==> src/rtl/i2c_codec_responder_pkg.sv <==
`default_nettype none
// ============================================================================
//  Module      : i2c_codec_responder_pkg
//  Description : Shared audio definitions. Holds the I2C responder state
//                encoding, the WM8731 register-file geometry, the
//                register-reset address and the power-on default table.
//  Revision    : 1.0 - initial release
// ============================================================================
package i2c_codec_responder_pkg;

  // Frame-level states of the write-only responder
  typedef enum logic [2:0] {
    IDLE    = 3'd0,
    ADDR    = 3'd1,
    ACK_A   = 3'd2,
    BYTE_HI = 3'd3,
    ACK_HI  = 3'd4,
    BYTE_LO = 3'd5,
    ACK_LO  = 3'd6,
    IGNORE  = 3'd7
  } i2c_state_t;

  // Register file holds R0..R9
  localparam int         NUM_REGS       = 10;
  localparam logic [6:0] LAST_REG_ADDR  = 7'd9;
  localparam logic [3:0] LAST_RD_ADDR   = 4'd9;

  // Writing any data to R15 restores every register to its default
  localparam logic [6:0] REG_RESET_ADDR = 7'h0F;

  // WM8731 power-on register defaults, indexed by register number
  function automatic logic [8:0] wm8731_default(input logic [3:0] idx);
    logic [8:0] v;
    case (idx)
      4'd0:    v = 9'h097;
      4'd1:    v = 9'h097;
      4'd2:    v = 9'h079;
      4'd3:    v = 9'h079;
      4'd4:    v = 9'h00A;
      4'd5:    v = 9'h008;
      4'd6:    v = 9'h09F;
      4'd7:    v = 9'h00A;
      4'd8:    v = 9'h000;
      4'd9:    v = 9'h000;
      default: v = 9'h000;
    endcase
    return v;
  endfunction

endpackage
`default_nettype wire

==> src/rtl/i2c_codec_responder_line_sync.sv <==
`default_nettype none
// ============================================================================
//  Module      : i2c_line_sync
//  Description : Brings the asynchronous SCL/SDA lines into the system clock
//                domain and derives SCL edges plus START/STOP conditions from
//                the synchronized levels.
//  Revision    : 1.0 - initial release
// ============================================================================
module i2c_line_sync #(
  parameter int SYNC_STAGES = 2
) (
  input  logic i_clk,
  input  logic i_rst_n,
  input  logic i_scl,
  input  logic i_sda,
  output logic o_sda,
  output logic o_scl_rise,
  output logic o_scl_fall,
  output logic o_start,
  output logic o_stop
);

  logic [SYNC_STAGES-1:0] r_scl_sync;
  logic [SYNC_STAGES-1:0] r_sda_sync;
  logic                   r_scl_prev;
  logic                   r_sda_prev;
  logic                   w_scl;
  logic                   w_sda;

  assign w_scl = r_scl_sync[SYNC_STAGES-1];
  assign w_sda = r_sda_sync[SYNC_STAGES-1];

  // Synchronizer chains plus one history flop per line; idle bus level is 1
  always_ff @(posedge i_clk) begin
    if (!i_rst_n) begin
      r_scl_sync <= '1;
      r_sda_sync <= '1;
      r_scl_prev <= 1'b1;
      r_sda_prev <= 1'b1;
    end else begin
      r_scl_sync[0] <= i_scl;
      r_sda_sync[0] <= i_sda;
      for (int i = 1; i < SYNC_STAGES; i++) begin
        r_scl_sync[i] <= r_scl_sync[i-1];
        r_sda_sync[i] <= r_sda_sync[i-1];
      end
      r_scl_prev <= w_scl;
      r_sda_prev <= w_sda;
    end
  end

  // SDA only counts as START/STOP when SCL stayed high across the change
  assign o_sda      = w_sda;
  assign o_scl_rise = w_scl & ~r_scl_prev;
  assign o_scl_fall = ~w_scl & r_scl_prev;
  assign o_start    = w_scl & r_scl_prev & r_sda_prev & ~w_sda;
  assign o_stop     = w_scl & r_scl_prev & ~r_sda_prev & w_sda;

endmodule
`default_nettype wire

==> src/rtl/i2c_codec_responder.sv <==
`default_nettype none
// ============================================================================
//  Module      : i2c_codec_responder
//  Description : Write-only I2C target for a WM8731-style codec control port.
//                Accepts 3-byte frames (device address, {reg[6:0],d[8]},
//                d[7:0]), ACKs them, and updates a 10-entry register file.
//  Revision    : 1.0 - initial release
// ============================================================================
module i2c_codec_responder
  import i2c_codec_responder_pkg::*;
#(
  parameter logic [6:0] DEV_ADDR    = 7'h1A,
  parameter int         SYNC_STAGES = 2
) (
  input  logic       i_clk,
  input  logic       i_rst_n,
  input  logic       i_scl,
  input  logic       i_sda,
  output logic       o_sda_oen,
  output logic       o_wr_valid,
  output logic [6:0] o_wr_addr,
  output logic [8:0] o_wr_data,
  input  logic [3:0] i_rd_addr,
  output logic [8:0] o_rd_data,
  output logic       o_busy,
  output logic [3:0] o_frame_cnt
);

  logic w_sda;
  logic w_scl_rise;
  logic w_scl_fall;
  logic w_start;
  logic w_stop;

  i2c_line_sync #(
    .SYNC_STAGES (SYNC_STAGES)
  ) u_line_sync (
    .i_clk      (i_clk),
    .i_rst_n    (i_rst_n),
    .i_scl      (i_scl),
    .i_sda      (i_sda),
    .o_sda      (w_sda),
    .o_scl_rise (w_scl_rise),
    .o_scl_fall (w_scl_fall),
    .o_start    (w_start),
    .o_stop     (w_stop)
  );

  i2c_state_t r_state,     w_state_nxt;
  logic [2:0] r_bit_cnt,   w_bit_cnt_nxt;
  logic [7:0] r_shift,     w_shift_nxt;
  logic [7:0] r_byte_hi,   w_byte_hi_nxt;
  logic       r_sda_oen,   w_sda_oen_nxt;
  logic       r_ack_phase, w_ack_phase_nxt;
  logic       r_commit,    w_commit_nxt;
  logic       r_busy,      w_busy_nxt;

  logic [7:0] w_byte;
  logic       w_last_bit;
  logic       w_addr_match;

  // Byte as it will look once the bit sampled on this SCL rise is shifted in
  assign w_byte       = {r_shift[6:0], w_sda};
  assign w_last_bit   = (r_bit_cnt == 3'd7);
  assign w_addr_match = (w_byte[7:1] == DEV_ADDR) && !w_byte[0];

  // Frame state and shift registers; reset releases SDA on the same edge
  always_ff @(posedge i_clk) begin
    if (!i_rst_n) begin
      r_state     <= IDLE;
      r_bit_cnt   <= 3'd0;
      r_shift     <= 8'h00;
      r_byte_hi   <= 8'h00;
      r_sda_oen   <= 1'b0;
      r_ack_phase <= 1'b0;
      r_commit    <= 1'b0;
      r_busy      <= 1'b0;
    end else begin
      r_state     <= w_state_nxt;
      r_bit_cnt   <= w_bit_cnt_nxt;
      r_shift     <= w_shift_nxt;
      r_byte_hi   <= w_byte_hi_nxt;
      r_sda_oen   <= w_sda_oen_nxt;
      r_ack_phase <= w_ack_phase_nxt;
      r_commit    <= w_commit_nxt;
      r_busy      <= w_busy_nxt;
    end
  end

  // Next-state logic: bus conditions pre-empt any bit-level activity
  always_comb begin
    w_state_nxt     = r_state;
    w_bit_cnt_nxt   = r_bit_cnt;
    w_shift_nxt     = r_shift;
    w_byte_hi_nxt   = r_byte_hi;
    w_sda_oen_nxt   = r_sda_oen;
    w_ack_phase_nxt = r_ack_phase;
    w_commit_nxt    = 1'b0;
    w_busy_nxt      = r_busy;

    if (w_start) begin
      w_state_nxt     = ADDR;
      w_bit_cnt_nxt   = 3'd0;
      w_sda_oen_nxt   = 1'b0;
      w_ack_phase_nxt = 1'b0;
      w_busy_nxt      = 1'b1;
    end else if (w_stop) begin
      w_state_nxt     = IDLE;
      w_bit_cnt_nxt   = 3'd0;
      w_sda_oen_nxt   = 1'b0;
      w_ack_phase_nxt = 1'b0;
      w_busy_nxt      = 1'b0;
    end else begin
      case (r_state)
        ADDR, BYTE_HI, BYTE_LO: begin
          if (w_scl_rise) begin
            w_shift_nxt   = w_byte;
            w_bit_cnt_nxt = r_bit_cnt + 3'd1;
            if (w_last_bit) begin
              case (r_state)
                ADDR:    w_state_nxt = w_addr_match ? ACK_A : IGNORE;
                BYTE_HI: begin
                  w_byte_hi_nxt = w_byte;
                  w_state_nxt   = ACK_HI;
                end
                default: w_state_nxt = ACK_LO;
              endcase
            end
          end
        end
        ACK_A, ACK_HI, ACK_LO: begin
          // First SCL fall grabs SDA, the second one (end of ACK bit) lets go
          if (w_scl_fall) begin
            if (!r_ack_phase) begin
              w_sda_oen_nxt   = 1'b1;
              w_ack_phase_nxt = 1'b1;
            end else begin
              w_sda_oen_nxt   = 1'b0;
              w_ack_phase_nxt = 1'b0;
              w_bit_cnt_nxt   = 3'd0;
              case (r_state)
                ACK_A:  w_state_nxt = BYTE_HI;
                ACK_HI: w_state_nxt = BYTE_LO;
                default: begin
                  w_state_nxt  = IGNORE;
                  w_commit_nxt = 1'b1;
                end
              endcase
            end
          end
        end
        default: begin
          w_sda_oen_nxt   = 1'b0;
          w_ack_phase_nxt = 1'b0;
        end
      endcase
    end
  end

  logic [6:0] w_commit_addr;
  logic [8:0] w_commit_data;

  assign w_commit_addr = r_byte_hi[7:1];
  assign w_commit_data = {r_byte_hi[0], r_shift};

  logic       r_wr_valid;
  logic [6:0] r_wr_addr;
  logic [8:0] r_wr_data;
  logic [3:0] r_frame_cnt;
  logic [8:0] r_regs [NUM_REGS];
  logic [8:0] r_rd_data;

  // Completed-frame publication, register file update and frame counter
  always_ff @(posedge i_clk) begin
    if (!i_rst_n) begin
      r_wr_valid  <= 1'b0;
      r_wr_addr   <= 7'h00;
      r_wr_data   <= 9'h000;
      r_frame_cnt <= 4'd0;
      for (int i = 0; i < NUM_REGS; i++) begin
        r_regs[i] <= wm8731_default(4'(i));
      end
    end else begin
      r_wr_valid <= r_commit;
      if (r_commit) begin
        r_wr_addr <= w_commit_addr;
        r_wr_data <= w_commit_data;
        if (r_frame_cnt != 4'hF) begin
          r_frame_cnt <= r_frame_cnt + 4'd1;
        end
        if (w_commit_addr == REG_RESET_ADDR) begin
          for (int i = 0; i < NUM_REGS; i++) begin
            r_regs[i] <= wm8731_default(4'(i));
          end
        end else if (w_commit_addr <= LAST_REG_ADDR) begin
          r_regs[w_commit_addr[3:0]] <= w_commit_data;
        end
      end
    end
  end

  // Registered read port; addresses past R9 read as zero
  always_ff @(posedge i_clk) begin
    if (!i_rst_n) begin
      r_rd_data <= 9'h000;
    end else if (i_rd_addr <= LAST_RD_ADDR) begin
      r_rd_data <= r_regs[i_rd_addr];
    end else begin
      r_rd_data <= 9'h000;
    end
  end

  assign o_sda_oen   = r_sda_oen;
  assign o_wr_valid  = r_wr_valid;
  assign o_wr_addr   = r_wr_addr;
  assign o_wr_data   = r_wr_data;
  assign o_rd_data   = r_rd_data;
  assign o_busy      = r_busy;
  assign o_frame_cnt = r_frame_cnt;

endmodule
`default_nettype wire

==> config.mk <==
export PLATFORM = asap7
export DESIGN_NAME = i2c_codec_responder
export DESIGN_NICKNAME = d
export VERILOG_FILES = /design/src/rtl/i2c_codec_responder_pkg.sv /design/src/rtl/i2c_codec_responder_line_sync.sv /design/src/rtl/i2c_codec_responder.sv
export SDC_FILE = /design/constraint.sdc
export NUM_CORES = 1
export LEC_CHECK = 0
export ABC_CLOCK_PERIOD_IN_PS = 640
export BUFFER_PORTS_ARGS = -buffer_cell BUFx4_ASAP7_75t_R
export CAP_MARGIN = 25
export CORE_MARGIN = 0.75
export CORE_UTILIZATION = 60
export CORNER = TC
export CTS_BUF_LIST = BUFx16f_ASAP7_75t_R
export DETAILED_ROUTE_END_ITERATION = 16
export PLACE_DENSITY = 0.8
export SYNTH_ARGS = -nofsm -noshare
export SYNTH_HDL_FRONTEND = slang
export SYNTH_SLANG_ARGS = --single-unit
==> constraint.sdc <==
# times in ps, capacitances in fF
create_clock -name i_clk -period 640 [get_ports i_clk]
set_input_delay 32 -clock i_clk [delete_from_list [all_inputs] [get_ports i_clk]]
set_output_delay 32 -clock i_clk [all_outputs]
set_load 2 [all_outputs]
# After elaboration in Yosys (flattened, before gate mapping)
# Memories as Yosys holds them, arrays and structs flattened. A register that Yosys moved wholly into a read port is not among the register bits.
# Index checks and enable logic that the tools add are counted.
# totals
regBits	52
latchBits	0
mem_bits_rw	90
rom_bits	0
input_bits	8
output_inout_bits	32
memories	1
# op_classes
n_addsub	2
n_mul	0
div	0
order_cmp	2
eq_ne	18
shift	0
muxes	43
bitwise_logic	28
n_reduce_logical	20
# memory_table
memory	depth	word_bits	read_ports	rd_clocked_by_memory_dff	wr	line_no	text
r_regs	10	9	1	1	10	i2c_codec_responder.sv:170	logic [8:0] r_regs [NUM_REGS];
# ops
operator	count
$mux W9	11
$mux W3	8
$pmux W3 S2	4
$mux W1	18
$eq A3 B3 Y1 const B	4
$not A1 Y1	11
$or A1 B1 Y1	10
$reduce_and A5 Y1	2
$reduce_or A3 Y1	3
$reduce_or A9 Y1	1
$ne A4 B1 Y1 const B	2
$ne A4 B2 Y1 const B	2
$reduce_and A4 Y1	2
$and A1 B1 Y1	7
$eq A7 B4 Y1 const B	1
$eq A7 B5 Y1 const B	1
$le A7 B4 Y1 const B	1
$eq A3 B2 Y1 const B	2
$reduce_and A2 Y1	3
$reduce_and A6 Y1	1
$reduce_or A6 Y1	1
$add A4 B1 Y4 const B	1
$le A4 B4 Y1 const B	1
$mux W4	1
11 further kinds	15

# Longest topological paths before layout
# Gate-level depths: netlist of the first run.
# depth
ltp_word	9
mapped_depth	8

# By module
# A second synthesis of the first run with hierarchy kept.
# hier_totals
hier_cells	767
area_unflattened_um2	100.792
# by_module_without_submodules
mod	n_inst	cells_each	area_each_um2
i2c_codec_responder	1	744	97.701
i2c_line_sync	1	23	3.091

# Worst setup path before layout of the first run
# Ideal clock, no wire load.
# synth_path
path_type	register -> register
startpoint	reg r_byte_hi[4]
endpoint	mem r_regs[7][4]
setup_time_ps	17.9
arrival_ps	251.0
required_time_ps	622.1
path_slack_ps	371.1
path_stages_with_launch	9
cell_sequence	DFFHQNx1 -> BUFx6f -> INVx4 -> OR5x1 -> BUFx3 -> OR4x1 -> BUFx6f -> INVx3 -> AO21x2
# synth_rtl
element	line_no	text
from (decl)	i2c_codec_responder.sv:52	logic [7:0] r_byte_hi, w_byte_hi_nxt;
from (signal assigned)	i2c_codec_responder.sv:82	r_byte_hi <= w_byte_hi_nxt;
to (decl)	i2c_codec_responder.sv:170	

# Final worst setup path of the first run
# layout_path
startpoint	reg r_state[1]
endpoint	reg r_state[0]
# layout_via
elab_chain_len	7
elab_cells_between_ends	20
cone_classes	eq/ne (10); mux (6); reduce/logical (4)
# layout_lines
element	line_no	text
from (decl)	i2c_codec_responder.sv:49	i2c_state_t r_state, w_state_nxt;
from (signal assigned)	i2c_codec_responder.sv:79	r_state <= w_state_nxt;
$eq A3 B2 Y1 or $eq A3 B1 Y1 (tied branches)	i2c_codec_responder.sv:114, i2c_codec_responder.sv:120	
$pmux W3 S2	i2c_codec_responder.sv:120	case (r_state)
$mux W3	i2c_codec_responder.sv:119	if (w_last_bit) begin
$mux W3	i2c_codec_responder.sv:116	if (w_scl_rise) begin
$pmux W3 S2	i2c_codec_responder.sv:114	case (r_state)
$mux W1	i2c_codec_responder.sv:107	end else if (w_stop) begin
$mux W1	i2c_codec_responder.sv:101	if (w_start) begin
# Parallel ways exist; a longest one is shown, timed or not. The select of a mux whose other input is x is not followed.
# A chain may end at the register's enable or synchronous reset.

==> impl_metrics.ini, run 1 <==
[timing]
finClkSkew_ps = 15.84
rsz0062_at_grt = no
whs_ps = 11.10
fin_crit_sh = 0.5850
setup_viol = 0
fin_tns_setup_ps = 0
finalHoldViolCount = 0
max_slew_margin = 0.2465
max_freq_ghz = 2.671
drv_slew = 0
fin_crit_ps = 374.4
tightest_slew_ps = 241.1

[cells_and_area]
drive_gt1_frac = 0.2587
nets = 768
utilization = 0.6715
multi_input_area_sq_um = 47.14
register_area_sq_um = 44.03
syn_to_final_growth_pct = 9.906
fill_cells = 803
diodes = 0

[floorplanning]
rows = 47
dieArea_sq_um = 207.0
dieWidth_um = 14.39
die_h_um = 14.39
initial_core_util = 0.6109
ios = 40
design.core.area_sq_um = 163.1

[critical_path]
arrival_ps = 439
critPathLaunchType = flip-flop
crit_fanout = 31
reg2reg_setup_slack_ps = 266
r2r_cells = 5
path_buf_inv = 0
crit_type = flip-flop to flip-flop
cp-end-kind = flip-flop
cp.required_ps = 704
crit_path_top_delay_cell = OR4x1
slowest_delay_ps = 123
worstPathCellList = NOR2x1 -> OR4x1 -> AO32x1 -> OR3x1 -> AO22x1
r2r_end = r_state[0]$_SDFFE_PN0P_
cpLargestDelayFamily = simple AND/OR/NAND/NOR gates
r2r_start = r_state[1]$_SDFFE_PP0P_

[clock_tree]
cts_setup_buffers = 0
h-tree-depth = 4
cts_tree = done
clock_latency_ps = 69
clockRootBuffer = BUFx16f
clk_pin_slew_worst_paths_ps = 13
clockBufferDepth = 2
clock_sinks = 151
holdBufCountCts = 0
numCtsBuffers = 17
cts-resized-gates = 0

[pwr]
power.density_mw_per_mm2 = 6006
max-vdd-ir-drop_uv = 2046
leakage_uw = 0.1063

[global_routing]
grt_first_pass_wirelength_um = 3155
grt_max_degree = 51
grt_overflow_total = 0
track_usage = 0.1201
grt_pass1_vias = 6197

[drt]
vias_per_cell = 7.969
firstDrtPassIters = 6
remaining_drc_errors = 0
detail-route-antenna-nets = 0
first_iter_violations = 166
wl_um = 2017
wl_per_cell_um = 2.326
via_count = 6909

[place]
dp_hpwl_um = 1338
io_buffers = 39
gp_congestion = 0.5929

[synth]
synth_top_area_cell = DFFHQNx1
synth_area_leaders = DFFHQNx1 (44%), OR3x1 (5.5%), OAI21x1 (5.3%)
synth_nets = 764
syn_area_per_cell_sq_um = 0.1318
synth_warnings = 3
syn_inst = 756
ys_ff_latch = 151
synth_area_sq_um = 99.64
yosysMostFrequentCell = DFFHQNx1
synthFlopType = DFFHQNx1
ys_top_cells_by_count = DFFHQNx1 (151), INVx1 (82), OR3x1 (63)
synth_top_cell_area_share = 0.4419
ys_types = 30
async_flop_share = 0
synth_seq_area_share = 0.4419

[status]
outcome = finished, final reports clean

[hold_path]
holdPathEnd = u_line_sync.r_sda_sync[0]$_SDFF_PN1_
whs_path_depth = 3
hold_path_class = input port to flip-flop
min_from = i_sda

[run]
cap_violations = 0
-- layer usage --
layer	vias up	global-route usage	wire length [um]
M5	0	0.02624	32
M6	0	0	0
M2	3809	0.2811	771
M7	-	0	0
M4	24	0.03652	208
M1	2615	-	-
M3	461	0.2412	1005
-- placed cells by master, fill, tap and decap left out, types with 9 or more instances in the layout --
master and n:
AO21x1 49, AOI21x1 35, AND3x1 51, OR3x1 63
BUFx4 39, AND2x2 46, INVx1 83, OA211x2 42
NAND2x1 41, AO21x2 15, BUFx16f 19, DFFHQNx1 151
OAI21x1 45, OR4x1 12, OA21x2 11, AND4x1 10
OAI22x1 9
-- worst min-delay path, stage by stage --
cell   delay [ps]
BUFx2          15
BUFx4          23
OR2x2          22
-- cell type report --
cell class	instances	area share
clock inverters	13	0.01212
inverters	86	0.03541
clock buffers	19	0.05565
multi-input cells	461	0.4304
repair buffers	43	0.03928
well taps	94	0.02503
flip-flops and latches	151	0.4021
-- cell families after synthesis --
kind of cell / count (synthesis) / synth area share
buf+inv: 144 / 0.08502
xor+xnor: 1 / 0.001610
simple gates: 236 / 0.2189
compound gates: 224 / 0.2526
flops: 151 / 0.4419
-- sequential cells by signal, indices dropped and copies added, names as in the netlist --
name                    cells
r_commit                    1
o_wr_addr                   7
u_line_sync.r_sda_sync      2
r_byte_hi                   8
r_regs                     90
u_line_sync.r_scl_sync      2
o_frame_cnt                 4
o_busy                      1
r_shift                     8
u_line_sync.r_scl_prev      1
o_rd_data                   9
r_state                     3
r_ack_phase                 1
r_bit_cnt                   3
o_wr_data                   9
o_wr_valid                  1
u_line_sync.r_sda_prev      1
-- power breakdown --
group	internal [uW]	switching (uW)
Sequential	284	1.50
Combinational	12.1	16.5
Clock	212	132
-- worst max-delay path by stage --
| stage | cells past startpoint | end | from |
|---|---|---|---|
| 2_1_floorplan | 8 | r_regs[7][4]$_SDFFCE_PN0P_ | r_byte_hi[4]$_SDFFE_PN0P_ |
| 3_3_place_gp | 5 | r_state[0]$_SDFFE_PN0P_ | r_state[1]$_SDFFE_PP0P_ |
| 3_5_place_dp | 5 | r_state[0]$_SDFFE_PN0P_ | r_state[1]$_SDFFE_PP0P_ |
| 4_1_cts | 5 | r_state[0]$_SDFFE_PN0P_ | r_state[1]$_SDFFE_PP0P_ |
| 5_1_grt | 5 | r_state[0]$_SDFFE_PN0P_ | r_state[1]$_SDFFE_PP0P_ |
| 6_report | 5 | r_state[0]$_SDFFE_PN0P_ | r_state[1]$_SDFFE_PP0P_ |
-- metrics by stage --
stage	worst slack [ps]	total power [uW]	instances	area [sq um]
after floorplan	371.1	315.8	756	99.64
after global placement	285.1	320.6	833	101.9
after detailed placement	274.4	320.8	833	101.9
after CTS	273.0	658.6	865	109.4
after global routing	256.6	668.5	867	109.5
final	265.6	657.7	867	109.5
Power figures use the tool's default switching activity.
==> run 2: changes to the inputs <==
ABC_CLOCK_PERIOD_IN_PS = 355   (was 640)
clock period = 355 ps   (was 640 ps; I/O delays follow)
==> impl_metrics.ini, run 2 (same netlist as run 1, synthesis figures left out) <==
[cells_and_area]
largest_reg_flops = 90
drive_gt1_frac = 0.2713
regMostFlops = r_regs
nets = 780
diodes = 0
final_common_cell = DFFHQNx1
final_cell_mix = DFFHQNx1 (151), INVx1 (82), OR3x1 (63)
syn_to_final_growth_pct = 11.21

[clock_tree]
clock_latency_ps = 61
clockRootBuffer = BUFx16f
clk_pin_slew_worst_paths_ps = 12
cts_tree = done
clock_sinks = 151
numCtsBuffers = 17
h-tree-depth = 4
clockBufferDepth = 2
cts_setup_buffers = 0

[critical_path]
slowest_delay_ps = 87
crit_type = flip-flop to flip-flop
cp-end-kind = flip-flop
crit_path_top_delay_cell = DFFHQNx1
arrival_ps = 364
cp.required_ps = 407
startpoint = r_byte_hi[3]$_SDFFE_PN0P_
crit_fanout = 45
path_buf_inv = 0
critPathLaunchType = flip-flop
r2r_start = r_byte_hi[3]$_SDFFE_PN0P_
cpLargestDelayFamily = simple AND/OR/NAND/NOR gates
worstPathCellList = OR4x1 -> OA21x2 -> AND3x1 -> AO21x2

[pwr]
leakage_uw = 0.1083
p_total_uw = 1187
max-vdd-ir-drop_uv = 4403
power.density_mw_per_mm2 = 10720

[timing]
finalHoldViolCount = 0
setup_slack_ps = 42.14
fin_tns_setup_ps = 0
max_freq_ghz = 3.196
fin_crit_sh = 0.8813
tightest_slew_ps = 180.7
finClkSkew_ps = 7.170
max_slew_margin = 0.4352
whs_ps = 6.110
rsz0062_at_grt = no
drv_slew = 0
fin_crit_ps = 312.9
setup_viol = 0

[floorplanning]
rows = 47
initial_core_util = 0.6109
die_h_um = 14.39
dieArea_sq_um = 207.0
dieWidth_um = 14.39
design.core.area_sq_um = 163.1
ios = 40

[place]
place_ws_ps = 52.24
gp_congestion = 0.5799
dp_hpwl_um = 1415
io_buffers = 39

[drt]
wl_m3_um = 1005
detail-route-antenna-nets = 0
wl_per_cell_um = 2.337
firstDrtPassIters = 4
wl_m4_um = 236
first_iter_violations = 184
via_count = 6958
wl_um = 2054
remaining_drc_errors = 0
m2_length_um = 771
vias_per_cell = 7.916

[global_routing]
grt-busiest-layer = M2
grt.m2_usage = 0.2894
m3_usage = 0.2456
grt_pass1_vias = 6327
grt_first_pass_wirelength_um = 3258
grtUsagem4 = 0.03957
grt_overflow_total = 0
track_usage = 0.1235
grt_max_degree = 46

[status]
outcome = finished, final reports clean

[hold_path]
hold_path_class = input port to flip-flop
min_from = i_sda

[run]
cap_violations = 0
-- run 2: cell count changes in the layout (fill, tap and decap cells not counted), sizes merged --
cell	delta
BUF	+12
CKINVDC	+1
INV	-1
-- run 2: worst reg2reg max path: cells and delay by family (launching register included) --
kind	cells	stage delay, ps
compound gates	2	94
flops	1	87
simple gates	2	123
-- run 2: metal layers --
layer  part of all wire  up-vias
M7                    0        -
M6                    0        0
M5                0.019        0
M4                 0.11       41
M3                 0.49      487
M2                 0.38     3791
M1                    -     2639
-- run 2: through the flow --
step / cell area (sq um) / cells / utilization
floorplan: 99.64 / 756 / -
global placement: 103.0 / 844 / 0.6313
detailed placement: 103.0 / 844 / 0.6313
CTS: 110.8 / 879 / 0.6794
global route: 110.8 / 879 / 0.6794
finish: 110.8 / 879 / 0.6794
-- run 2: cell type report --
class,count,area (sq um)
clock buffer,19,6.094
tap,94,2.741
fill,790,52.28
timing repair buffer,55,5.395
sequential,151,44.03
inverter,86,3.878
multi-input combinational,461,47.14
clock inverter,13,1.531
-- run 2: worst paths after layout --
path / to / depth (start not counted) / slack [ps]
max reg2reg: r_regs[7][0]$_SDFFCE_PN0P_ / 4 / 42
max: r_regs[7][0]$_SDFFCE_PN0P_ / 4 / 42
min reg2reg: u_line_sync.r_scl_sync[1]$_SDFF_PN1_ / 1 / 47
min: u_line_sync.r_sda_sync[0]$_SDFF_PN1_ / 3 / 6
-- run 2: report_power, final --
| part | switching [uW] | total [uW] | internal, uW |
|---|---|---|---|
| clock network | 238 | 620 | 382 |
| registers | 2.20 | 514 | 512 |
| logic | 30.6 | 53.4 | 22.8 |
-- run 2: what timing repair did --
| action | CTS | global route |
|---|---|---|
| gates resized for setup | 0 | 0 |
| hold endpoints to repair | 3 | 0 |
| hold buffers | 3 | 0 |
==> run 3: changes to the inputs <==
ABC_AREA = 1   (was not set)
CORE_MARGIN = not set   (was 0.75)
==> impl_metrics.ini, run 3 <==
[drt]
wl_m4_um = 141
wl_m3_um = 1090
wl_per_cell_um = 2.104
remaining_drc_errors = 0
firstDrtPassIters = 4
first_iter_violations = 114
wl_um = 2058
via_count = 7035
detail-route-antenna-nets = 0
vias_per_cell = 7.193
m2_length_um = 801

[clock_tree]
clockBufferDepth = 2
clock_sinks = 151
clk_pin_slew_worst_paths_ps = 12
clock_latency_ps = 61
numCtsBuffers = 17
cts_setup_buffers = 0
cts-resized-gates = 0
h-tree-depth = 4
clockRootBuffer = BUFx16f
cts_tree = done

[timing]
fin_crit_sh = 0.9292
setup_slack_ps = 25.13
rsz0062_at_grt = no
whs_ps = 4.148
drv_slew = 0
tightest_slew_ps = 186.4
fin_crit_ps = 329.9
max_freq_ghz = 3.032
max_slew_margin = 0.4174
fin_tns_setup_ps = 0
finalHoldViolCount = 0
setup_viol = 0
finClkSkew_ps = 8.206

[hold_path]
hold_path_class = input port to flip-flop

[pwr]
clkPwrFrac = 0.516
p_seq_frac = 0.426
leakage_uw = 0.1143
max-vdd-ir-drop_uv = 3694
internal-power_uw = 930.3
power.switching_uw = 272.7
pwr-share-comb = 0.057
p_total_uw = 1203
power.density_mw_per_mm2 = 9822
p_sw_frac = 0.2267

[synth]
async_flop_share = 0
ys_top_cells_by_count = DFFHQNx1 (151), INVx1 (100), AOI21x1 (87)
yosysMostFrequentCell = DFFHQNx1
ys_ff_latch = 151
synth_top_cell_area_share = 0.3965
ys_types = 28
syn_inst = 836
synthFlopType = DFFHQNx1
synth_warnings = 3
synth_top_area_cell = DFFHQNx1
syn_area_per_cell_sq_um = 0.1328
synth_seq_area_share = 0.3965
synth_nets = 844
synth_area_sq_um = 111.0
synth_area_leaders = DFFHQNx1 (40%), AOI21x1 (9.1%), OAI21x1 (8.1%)

[status]
outcome = finished, final reports clean

[floorplanning]
rows = 50
ios = 40
dieWidth_um = 15.60
initial_core_util = 0.6069
dieArea_sq_um = 243.5
die_h_um = 15.60
design.core.area_sq_um = 183.0

[cells_and_area]
register_area_sq_um = 44.03
final_cell_mix = DFFHQNx1 (151), INVx1 (102), AOI21x1 (87)
regMostFlops = r_regs
multi_input_area_sq_um = 57.84
largest_reg_flops = 90
nets = 873
diodes = 0
syn_to_final_growth_pct = 10.31
fill_cells = 885
final_common_cell = DFFHQNx1
drive_gt1_frac = 0.2267

[critical_path]
cp-end-kind = flip-flop
crit_type = flip-flop to flip-flop
arrival_ps = 381
crit_fanout = 19
cp.required_ps = 407
critPathLaunchType = flip-flop

[global_routing]
grt_pass1_vias = 6613
grt_overflow_total = 0
grt_max_degree = 55
track_usage = 0.1071
grt_first_pass_wirelength_um = 3332

[place]
place_ws_ps = 32.04
dp_hpwl_um = 1492
io_buffers = 39
gp_congestion = 0.5642

[run]
cap_violations = 0
==> run 3: what timing repair did <==
| action | in CTS | in global routing |
|---|---|---|
| hold buffers | 2 | 0 |
| endpoints found under the setup margin | 0 | 0 |
| hold endpoints to repair | 2 | 0 |
==> run 3: area by class of cell <==
type | count | area share
Multi-Input combinational cell | 530 | 0.4722
Sequential cell | 151 | 0.3595
Clock buffer | 20 | 0.05237
Timing Repair Buffer | 57 | 0.04511
Inverter | 108 | 0.04035
Tap cell | 100 | 0.02381
Clock inverter | 12 | 0.006666
==> run 3: worst max-delay path: stages (launching register included) <==
cell	delay, ps
DFFHQNx1	89
INVx8	27
NAND2x2	21
NOR2x2	20
NAND3x2	56
NOR2x1	57
NOR2x2	31
AOI21x1	14
==> run 3: per-stage QoR <==
| step | area, sq um | util | instances |
|---|---|---|---|
| CTS | 122.5 | 0.6694 | 978 |
| detailed placement | 115.1 | 0.6291 | 944 |
| global route | 122.5 | 0.6694 | 978 |
| floorplan | 111.0 | - | 836 |
| global placement | 115.1 | 0.6291 | 944 |
| finish | 122.5 | 0.6694 | 978 |
==> run 3: layer usage <==
metal / part of all wire / track usage / up-vias
M3: 0.53 / 0.2281 / 291
M5: 0.012 / 0.02092 / 0
M2: 0.39 / 0.2440 / 3960
M1: - / - / 2757
M4: 0.069 / 0.02544 / 27
M6: 0 / 0 / 0
M7: 0 / 0 / -
==> run 3: power by group through the flow <==
stage	sequential, uW	clock (uW)	combinational, uW
CTS	513	623	69.0
detailed placement	526	0	68.4
floorplan	526	0	59.5
global placement	526	0	67.7
finish	513	621	69.0
global route	512	639	72.0
==> run 3: cell families after synthesis <==
group           after synthesis  synth area share
flops                       151            0.3965
buf+inv                     155           0.08259
compound gates              266            0.2623
simple gates                264            0.2585
==> run 3: final timing paths <==
check | slack (ps) | to | start | depth (start not counted)
max | 25 | r_regs[0][1]$_SDFFCE_PN1P_ | r_commit$_SDFF_PP0_ | 7
min | 4 | u_line_sync.r_scl_sync[0]$_SDFF_PN1_ | i_scl | 3
max reg2reg | 25 | r_regs[0][1]$_SDFFCE_PN1P_ | r_commit$_SDFF_PP0_ | 7
min reg2reg | 46 | u_line_sync.r_sda_sync[1]$_SDFF_PN1_ | u_line_sync.r_sda_sync[0]$_SDFF_PN1_ | 1
